### src/rtl/knightrider_input_ctrl.sv
// Input front end for the LED pattern generator: synchronises and debounces the
// slide switches and push keys, then turns accepted changes into mode/speed writes.
module knightrider_input_ctrl #(
  parameter int DEBOUNCE_CYCLES = 500000,
  parameter int CNT_W           = 20
) (
  input  logic       clkin,
  input  logic       reset,
  input  logic [7:0] sw,
  input  logic [1:0] key,
  output logic [3:0] mode,
  output logic [3:0] speed,
  output logic       cfg_stb
);

  localparam logic [CNT_W-1:0] CNT_LAST = CNT_W'(DEBOUNCE_CYCLES - 1);

  logic [7:0]            sw_s1_q, sw_s1_d;
  logic [7:0]            sw_s2_q, sw_s2_d;
  logic [7:0]            sw_stable_q, sw_stable_d;
  logic [CNT_W-1:0]      sw_cnt_q, sw_cnt_d;
  logic                  sw_commit;

  logic [1:0]            key_s1_q, key_s1_d;
  logic [1:0]            key_s2_q, key_s2_d;
  logic [1:0]            key_stable_q, key_stable_d;
  logic [1:0][CNT_W-1:0] key_cnt_q, key_cnt_d;
  logic [1:0]            key_press;

  logic [3:0]            mode_q, mode_d;
  logic [3:0]            speed_q, speed_d;
  logic                  cfg_stb_q, cfg_stb_d;

  always_comb begin
    sw_s1_d     = sw;
    sw_s2_d     = sw_s1_q;
    key_s1_d    = key;
    key_s2_d    = key_s1_q;

    // Counting only continues while s2 differs from stable and s1 agrees with s2,
    // so any glitch on s1 restarts the count from zero.
    sw_stable_d = sw_stable_q;
    sw_cnt_d    = '0;
    sw_commit   = 1'b0;
    if ((sw_s2_q != sw_stable_q) && (sw_s1_q == sw_s2_q)) begin
      if (sw_cnt_q == CNT_LAST) begin
        sw_commit   = 1'b1;
        sw_stable_d = sw_s2_q;
      end else begin
        sw_cnt_d = sw_cnt_q + CNT_W'(1);
      end
    end

    key_stable_d = key_stable_q;
    key_cnt_d    = '0;
    key_press    = 2'b00;
    for (int i = 0; i < 2; i++) begin
      if ((key_s2_q[i] != key_stable_q[i]) && (key_s1_q[i] == key_s2_q[i])) begin
        if (key_cnt_q[i] == CNT_LAST) begin
          key_stable_d[i] = key_s2_q[i];
          key_press[i]    = ~key_s2_q[i];
        end else begin
          key_cnt_d[i] = key_cnt_q[i] + CNT_W'(1);
        end
      end
    end

    // A switch load fully determines both fields and masks any key step.
    mode_d  = mode_q;
    speed_d = speed_q;
    if (sw_commit) begin
      mode_d  = sw_s2_q[7:4];
      speed_d = sw_s2_q[3:0];
    end else begin
      if (key_press[0]) mode_d  = mode_q + 4'd1;
      if (key_press[1]) speed_d = speed_q + 4'd1;
    end
    cfg_stb_d = sw_commit | (|key_press);
  end

  always_ff @(posedge clkin) begin
    if (reset) begin
      sw_s1_q      <= '0;
      sw_s2_q      <= '0;
      sw_stable_q  <= '0;
      sw_cnt_q     <= '0;
      key_s1_q     <= 2'b11;
      key_s2_q     <= 2'b11;
      key_stable_q <= 2'b11;
      key_cnt_q    <= '0;
      mode_q       <= '0;
      speed_q      <= '0;
      cfg_stb_q    <= 1'b0;
    end else begin
      sw_s1_q      <= sw_s1_d;
      sw_s2_q      <= sw_s2_d;
      sw_stable_q  <= sw_stable_d;
      sw_cnt_q     <= sw_cnt_d;
      key_s1_q     <= key_s1_d;
      key_s2_q     <= key_s2_d;
      key_stable_q <= key_stable_d;
      key_cnt_q    <= key_cnt_d;
      mode_q       <= mode_d;
      speed_q      <= speed_d;
      cfg_stb_q    <= cfg_stb_d;
    end
  end

  assign mode    = mode_q;
  assign speed   = speed_q;
  assign cfg_stb = cfg_stb_q;

endmodule

### config.mk
export PLATFORM = asap7
export DESIGN_NAME = knightrider_input_ctrl
export DESIGN_NICKNAME = d
export VERILOG_FILES = /design/src/rtl/knightrider_input_ctrl.sv
export SDC_FILE = /design/constraint.sdc
export NUM_CORES = 1
export LEC_CHECK = 0
export ABC_AREA = 1
export ABC_CLOCK_PERIOD_IN_PS = 540
export BUFFER_PORTS_ARGS = -buffer_cell BUFx2_ASAP7_75t_R
export CAP_MARGIN = 0
export CORE_MARGIN = 1.5
export CORE_UTILIZATION = 33
export CORNER = TC
export DETAILED_ROUTE_END_ITERATION = 6
export GPL_TIMING_DRIVEN = 0
export PLACE_DENSITY = 0.47
export REMOVE_ABC_BUFFERS = 1
export SYNTH_ARGS = -nofsm -noshare
export SYNTH_HDL_FRONTEND = slang
export SYNTH_SLANG_ARGS = --single-unit
### constraint.sdc
# times in ps, capacitances in fF
create_clock -name clkin -period 540 [get_ports clkin]
set_input_delay 27 -clock clkin [delete_from_list [all_inputs] [get_ports clkin]]
set_output_delay 27 -clock clkin [all_outputs]
set_load 2 [all_outputs]
==> results.cfg, run 1 <==
[pwr]
p_leak_nw = 71.64
p_per_area_nw_per_um2 = 4631
ir_drop_uv = 1300

[drt]
route.detailed.drc = 0
ant_nets = 0
drt-initial-drc-count = 75
m2_length_um = 545
wl_m4_um = 44
via_per_inst = 5.963
wl_per_cell_um = 1.607
routed-wl-m3_um = 563
drt_first_pass_iters = 2
routed_wl_mm = 1.184
route.vias.total = 4395

[worst_setup_path]
crit_chain = INVx1 -> NAND2x1 -> NOR2x1 -> NAND2x1 -> NOR3x1 -> NOR3x2 -> INVx2 -> NOR3x1
slowest_delay_ps = 91
required_ps = 601
slowest_stage = NOR3x2
cp_num_buf_inv = 2
worstPathArrival_ps = 435
critPathCaptureType = flip-flop
critical_path.top_delay_family = simple AND/OR/NAND/NOR gates
worstSetupStartpointType = flip-flop
worstSetupPathType = reg -> reg
worst-path-max-fanout = 17

[synth]
ys_seq_area_frac = 0.3770
yosysWarnings = 1
synth_ff_type = DFFHQNx1
syn-cell-area_um2 = 76.57
synthArstFlopShare = 0
ys_types = 32
synth.avg_cell_area_um2 = 0.1318
ys_ff_latch = 99
syn-instance-count = 581

[floorplanning]
die_h_um = 18.23
design.portCount = 21
rows = 55
fp.dieW_um = 18.23
design.die.area_um2 = 332.4
start_util = 0.3398
core-area_um2 = 225.3

[global_route]
grt_pass1_wl_mm = 2.004
grt_max_degree = 26
gr-usage-m2 = 0.1065
use_m4 = 0.01389
grtUsageTotal = 0.04593
grt-busiest-layer = M2
grt_pass1_vias = 4490
gr-total-overflow = 0
use_m3 = 0.09078

[clock_tree]
clock-sinks = 99
cts.clk_slew.worst_paths_ps = 29
ctsRootBufferMaster = BUFx4
ctsHtreeMaxLevel = 3
clk_latency_ps = 67
ctsResizeCount = 0
cts_tree = built
clockBufferDepth = 2
cts_buffers = 9

[timing]
setup_viol = 0
max_freq_mhz = 2676
drv_slew = 0
skew_ps = 4.768
min_period_over_period = 0.6920
timing.final.crit_period_ps = 373.7
rsz0062_at_grt = no
worst_slew_pin_slew_ps = 162.4
worst_hold_slack_ps = 10.57
finalHoldViolCount = 0
tns_ps = 0
relSlewSlack = 0.4925

[hold_path]
min_path_type = in -> reg

[placement]
gp_congestion = 0.5238
post-dp-hpwl_um = 874.7
io_buffers = 20

[finish]
final_common_cell = DFFHQNx1
layout-drive-gt1-share = 0.2536
final_cell_mix = DFFHQNx1 (99), NAND2x1 (82), NOR2x1 (73), INVx1 (66), BUFx2 (40)
nets = 635
area_delta_synth_final_pct = 9.482
nFillCells = 1137
antenna_cells = 0

[run_status]
status = complete, no violations

[flow_run]
maxCapViolCount = 0
## metal layers
| layer | vias to the layer above | part of all wire |
|---|---|---|
| M7 | - | 0 |
| M6 | 0 | 0 |
| M5 | 0 | 0.025 |
| M4 | 22 | 0.037 |
| M3 | 82 | 0.48 |
| M2 | 2366 | 0.46 |
| M1 | 1925 | - |
## sequential cells by signal, summed over array words and instances (netlist names)
register,flops
speed,4
sw_cnt_q,20
key_cnt_q,40
sw_stable_q,8
cfg_stb,1
sw_s1_q,8
key_stable_q,2
key_s2_q,2
mode,4
key_s1_q,2
sw_s2_q,8
## cells in the mapped netlist (9+ instances only)
cell type  number  area share
DFFHQNx1       99        0.38
AND2x2         31       0.035
NAND2x1        82       0.094
NOR3x1         15       0.031
XNOR2x2        11       0.023
AND3x1         39       0.045
NAND3x1        16       0.034
OR3x1           9       0.010
AOI21x1        24       0.037
OA21x2         13       0.017
NOR2x1         73       0.083
OAI21x1        16       0.024
AO21x1         19       0.022
INVx1          66       0.038
XOR2x2         19       0.040
## worst min-delay path: cells and delay by family
kind / cells / cell delay, ps
buf+inv: 3 / 48
simple gates: 1 / 18
## metrics by stage
step	instances	area (um2)	setup WS (ps)	power, W	utilization
floorplan	572	75.61	206.8	0.0002454	-
global placement	702	80.28	164.9	0.0002500	0.3563
detailed placement	702	80.28	165.2	0.0002501	0.3563
CTS	737	83.84	160.2	0.0003934	0.3720
global route	737	83.84	147.0	0.0003995	0.3720
finish	737	83.84	166.3	0.0003883	0.3720
## worst paths after layout
check,slack [ps],cells past startpoint,end,from
max,166,8,sw_cnt_q[10],sw_cnt_q[13]
min,11,4,sw_s1_q[4],sw[4]
max reg2reg,166,8,sw_cnt_q[10],sw_cnt_q[13]
min reg2reg,53,1,sw_s2_q[6],sw_s1_q[6]
## area by class of cell
| type | count | area (um2) | area share |
|---|---|---|---|
| timing repair buffer | 40 | 2.916 | 0.03478 |
| clock inverter | 1 | 0.1021 | 0.001217 |
| inverter | 68 | 3.003 | 0.03583 |
| sequential | 99 | 28.87 | 0.3443 |
| multi-input combinational | 405 | 43.74 | 0.5217 |
| tap | 110 | 3.208 | 0.03826 |
| clock buffer | 14 | 1.997 | 0.02383 |
## power breakdown
part | total (W) | internal, W | switching (W)
logic | 0.0000230 | 0.0000110 | 0.0000119
registers | 0.000220 | 0.000217 | 0.00000269
clock network | 0.000146 | 0.0000719 | 0.0000737
total | 0.000388 | 0.000300 | 0.0000883
## cells by family (layout without fill, tap and decap cells)
logic type      Yosys count  after routing  synth area share
flops                    99             99            0.3770
buf+inv                  77            123           0.05179
compound gates           75             75            0.1068
xor+xnor                 32             32           0.06740
simple gates            298            298            0.3970
## timing repair
| action | 4_1_cts | 5_1_grt |
|---|---|---|
| setup buffers | 0 | 0 |
| hold endpoints to repair | 10 | 0 |
| setup endpoints to repair | 0 | 0 |
| hold buffers | 20 | 0 |
No activity file was read; power rests on OpenSTA's default activity.
==> run 2, diff against run 1 <==
Settings changed: ABC_AREA 1 to 0, ABC_CLOCK_PERIOD_IN_PS 540 to 350.
Clock period 540 ps to 350 ps, I/O delays scaled along.
==> results.cfg, run 2 <==
[finish]
final_cell_mix = DFFHQNx1 (99), BUFx2 (51), AND3x1 (49), AND2x2 (36), NAND2x1 (34)
final_common_cell = DFFHQNx1
multi_input_area_um2 = 32.41
layout-drive-gt1-share = 0.3743
utilization = 0.3920
regArea_um2 = 28.87
area_delta_synth_final_pct = 15.18
antenna_cells = 0
reg.largest.list = key_cnt_q (40), sw_cnt_q (20)
layoutNonFillerInstCount = 629
nFillCells = 889
top_register = key_cnt_q
nets = 537
largest_reg_flops = 40

[hold_path]
worstHoldStart = key[1]
min_path_type = in -> reg
whs_endpoint = key_s1_q[1]
whs_path_depth = 4

[timing]
rsz0062_at_grt = yes
worst_slew_pin_slew_ps = 186.1
setup_viol = 0
timing.final.crit_period_ps = 343.4
tns_ps = 0
skew_ps = 5.079
worst_hold_slack_ps = 6.260
finalHoldViolCount = 0
relSlewSlack = 0.4186
max_freq_mhz = 2912
min_period_over_period = 0.9813
drv_slew = 0

[worst_setup_path]
worstSetupStartpointType = flip-flop
critPathCaptureType = flip-flop
r2r_start = key_cnt_q[4]
rr_endpoint = key_cnt_q[19]
required_ps = 405
worst-path-max-fanout = 5
worstSetupPathType = reg -> reg
rr_worst_depth = 6
worstPathArrival_ps = 398
r2r_slack_ps = 7

[synth]
synth.avg_cell_area_um2 = 0.1405
synth_top_area_frac = 0.4545
ys_top_cells_by_count = DFFHQNx1 (99), AND3x1 (50), AND2x2 (36)
synth_ff_type = DFFHQNx1
synthArstFlopShare = 0
yosysMostFrequentCell = DFFHQNx1
syn-cell-area_um2 = 63.51
yosys.area.top_type = DFFHQNx1
synth_area_leaders = DFFHQNx1 (45%), AND3x1 (6.9%), XOR2x2 (5.3%)
yosysWarnings = 1
syn-instance-count = 452
ys_ff_latch = 99
ys_types = 24
ys_seq_area_frac = 0.4545

[global_route]
gr-total-overflow = 0
grtUsageTotal = 0.04498
grt_pass1_wl_mm = 1.692
grt_pass1_vias = 3806
grt_max_degree = 26

[pwr]
p_per_area_nw_per_um2 = 7590
ir_drop_uv = 2489
p_leak_nw = 68.47

[clock_tree]
ctsRootBufferMaster = BUFx4
cts_tree = built
cts.clk_slew.worst_paths_ps = 27
cts_buffers = 9
clk_latency_ps = 66
clockBufferDepth = 2
clock-sinks = 99
ctsHtreeMaxLevel = 3

[floorplanning]
rows = 50
core-area_um2 = 186.6
start_util = 0.3403
die_h_um = 16.87
fp.dieW_um = 16.87
design.die.area_um2 = 284.7
design.portCount = 21

[flow_run]
maxCapViolCount = 0

[drt]
ant_nets = 0
via_per_inst = 6.205
drt_first_pass_iters = 2
drt-initial-drc-count = 63
routed_wl_mm = 1.031
route.detailed.drc = 0
wl_per_cell_um = 1.639
route.vias.total = 3903

[placement]
io_buffers = 20
placed_cells = 560
gp_congestion = 0.5140
post-dp-hpwl_um = 704.7

[run_status]
status = complete, no violations
run 2: cell count changes after synthesis, moves of 14 or more:
cell	before	now
NOR2x1	73	26
AOI21x1	24	3
AO21x1	19	3
INVx1	66	32
NAND2x1	82	34
NAND3x1	16	2
run 2: how the worst max path moves through the flow:
stage | startpoint | to | slack (ps) | depth (start not counted)
floorplan | key_cnt_q[4] | key_cnt_q[19] | -19 | 6
global placement | key_cnt_q[0] | key_cnt_q[19] | -37 | 6
detailed placement | key_cnt_q[0] | key_cnt_q[19] | -37 | 6
CTS | key_cnt_q[3] | key_cnt_q[19] | -0.3 | 6
global route | key_cnt_q[4] | key_cnt_q[19] | -3 | 6
finish | key_cnt_q[4] | key_cnt_q[19] | 7 | 6
run 2: kinds of logic (layout without fill, tap and decap cells):
| kind of cell | after synthesis | after routing | share of synthesized area |
|---|---|---|---|
| and+or+nand+nor | 229 | 229 | 0.3352 |
| DFF | 99 | 99 | 0.4545 |
| buffers and inverters | 44 | 121 | 0.03581 |
| AOI/OAI and AO/OA | 40 | 40 | 0.07346 |
| xor gates and xnor gates | 40 | 40 | 0.1010 |
run 2: what timing repair did:
item,in CTS,in global routing
resized for setup,2,1
endpoints found under the setup margin,9,22
setup buffers,17,7
hold endpoints to repair,23,1
hold buffers,29,1
pin swaps,6,4
run 2: power breakdown:
part | leakage, nW | internal, W | switching (W) | total (W)
logic | 44.6 | 0.0000140 | 0.00000902 | 0.0000231
clock network | 2.17 | 0.0000887 | 0.000105 | 0.000194
registers | 21.8 | 0.000335 | 0.00000336 | 0.000338
run 2: layout make-up:
| class | instances | share of cell area |
|---|---|---|
| multi-input combinational | 309 | 0.4431 |
| sequential | 99 | 0.3947 |
| timing repair buffer | 74 | 0.07933 |
| tap | 100 | 0.03986 |
| clock buffer | 15 | 0.02392 |
| inverter | 32 | 0.01913 |
run 2: worst max-delay path, stage by stage (launching register included):
cell      delay [ps]
DFFHQNx1          56
OR5x1             63
OR4x1             54
OR5x1             47
OR5x1             55
XOR2x2            39
AND2x4            18
run 2: routing by layer:
layer,track usage,share of wire,routed length (um)
M2,0.09951,0.45,465
M3,0.08935,0.48,499
M4,0.01800,0.038,39
M5,0.01193,0.025,26
M6,0,0,0
M7,0,0,0
run 2: per-stage QoR:
stage	power [W]	instance area [um2]	setup WS [ps]
floorplan	0.0003646	62.64	-19.39
global route	0.0005721	73.15	-3.162
global placement	0.0003700	67.01	-37.22
detailed placement	0.0003700	67.01	-37.06
CTS	0.0005604	72.45	-0.3402
finish	0.0005552	73.15	6.557
==> run 3, diff against run 2 <==
Settings changed: CORE_UTILIZATION 33 to 55, HOLD_SLACK_MARGIN set to 8.0, PLACE_DENSITY 0.47 to 0.72.
==> results.cfg, run 3 (synthesis results as in run 2) <==
[drt]
route.vias.total = 3992
wl_per_cell_um = 1.589
via_per_inst = 6.534
ant_nets = 0
drt-initial-drc-count = 73
route.detailed.drc = 0
routed_wl_um = 971
drt_first_pass_iters = 2

[clock_tree]
clock-sinks = 99
clk_latency_ps = 67
cts_tree = built
ctsRootBufferMaster = BUFx4
cts_buffers = 9
clockBufferDepth = 2
cts.clk_slew.worst_paths_ps = 29
ctsHtreeMaxLevel = 3

[finish]
final_common_cell = DFFHQNx1
stdcell_area_um2 = 72.99
antenna_cells = 0
largest_reg_flops = 40
reg.largest.list = key_cnt_q (40), sw_cnt_q (20)
layout-drive-gt1-share = 0.3790
top_register = key_cnt_q
nets = 540
area_delta_synth_final_pct = 14.92
final_cell_mix = DFFHQNx1 (99), BUFx2 (54), AND3x1 (49), AND2x2 (36), NAND2x1 (34)

[flow_run]
maxCapViolCount = 0

[global_route]
grt_max_degree = 26
grtUsageTotal = 0.06532
grt_pass1_vias = 3943
gr-total-overflow = 0
grt_pass1_wl_mm = 1.684

[floorplanning]
core-area_um2 = 112.6
die_h_um = 13.75
design.die.area_um2 = 188.9
design.portCount = 21
start_util = 0.5641
fp.dieW_um = 13.75
rows = 39

[placement]
gp_congestion = 0.5024
post-place-ws_ps = -36.32
post-dp-hpwl_um = 645.4
io_buffers = 20
placed_cell_area_um2 = 66.37

[worst_setup_path]
crit_chain = OR5x2 -> OR4x2 -> OR4x1 -> OR4x1 -> XOR2x2 -> AND2x2
required_ps = 405
crit_top_cell = OR4x1
worstSetupStartpointType = flip-flop
slowest_delay_ps = 67
worstSetupPathType = reg -> reg
worst-path-max-fanout = 5
slowest_stage = OR5x2
critPathCaptureType = flip-flop
cp_num_buf_inv = 0
critical_path.top_delay_family = simple AND/OR/NAND/NOR gates
worstPathArrival_ps = 398

[timing]
skew_ps = 4.907
max_freq_mhz = 2910
timing.final.crit_period_ps = 343.7
min_period_over_period = 0.9820
relSlewSlack = 0.4042
drv_slew = 0
worst_hold_slack_ps = 16.21
finalWorstSetupSlack_ps = 6.314
worst_slew_pin_slew_ps = 190.7
setup_viol = 0
finalHoldViolCount = 0

[pwr]
power_w = 0.0005725
p_per_area_nw_per_um2 = 7843
ir_drop_uv = 6149
p_leak_nw = 69.17

[run_status]
status = complete, no violations

[hold_path]
min_path_type = in -> reg
[run 3: cell count changes in the layout (fill, tap and decap cells not counted), sizes merged]
| cell | before | now |
|---|---|---|
| BUF | 89 | 91 |
| INV | 32 | 34 |
[run 3: power breakdown]
group / switching, W / internal (W) / leakage (nW)
Sequential: 0.00000346 / 0.000335 / 21.8
Clock: 0.000108 / 0.000102 / 2.59
Combinational: 0.00000927 / 0.0000144 / 44.8
Total: 0.000121 / 0.000451 / 69.2
[run 3: per-stage QoR]
stage / setup TNS (ps) / utilization / std cells
6_report: 0 / 0.6483 / 611
3_3_place_gp: -129.5 / 0.5895 / 538
5_1_grt: -0.2517 / 0.6483 / 611
4_1_cts: 0 / 0.6421 / 603
3_5_place_dp: -157.2 / 0.5895 / 538
2_1_floorplan: -37.90 / - / 440
[run 3: tightest hold or removal path, cell delays in order]
cell and delay, ps:
BUFx2 15, BUFx2 17, BUFx2 17, AND2x2 17
BUFx2 17
[run 3: metal layers]
layer | wire length (um) | up-vias | GRT usage
M7 | 0 | - | 0
M6 | 0 | 0 | 0
M5 | 21 | 0 | 0.01693
M4 | 50 | 19 | 0.02639
M3 | 489 | 129 | 0.1307
M2 | 409 | 2151 | 0.1444
M1 | - | 1693 | -
[run 3: area by class of cell]
cell class	count	area, um2
well taps	78	2.274
repair buffers	77	6.022
flip-flops and latches	99	28.87
multi-input cells	309	32.41
fillers	576	39.60
clock buffers	14	1.866
clock inverters	2	0.1458
inverters	32	1.400
[run 3: timing repair]
| item | 4_1_cts | 5_1_grt |
|---|---|---|
| resized for setup | 2 | 1 |
| endpoints found under the hold margin | 25 | 2 |
| endpoints found under the setup margin | 8 | 23 |
| pin swaps | 7 | 4 |
| hold buffers | 32 | 1 |
| setup buffers | 17 | 7 |
[run 3: path summary, 6_finish.rpt]
kind	slack, ps	cells after the start	endpoint	from
setup / recovery	6	6	key_cnt_q[39]	key_cnt_q[24]
hold / removal	16	5	sw_s1_q[0]	sw[0]
setup reg to reg	6	6	key_cnt_q[39]	key_cnt_q[24]
hold reg to reg	54	1	sw_s2_q[4]	sw_s1_q[4]
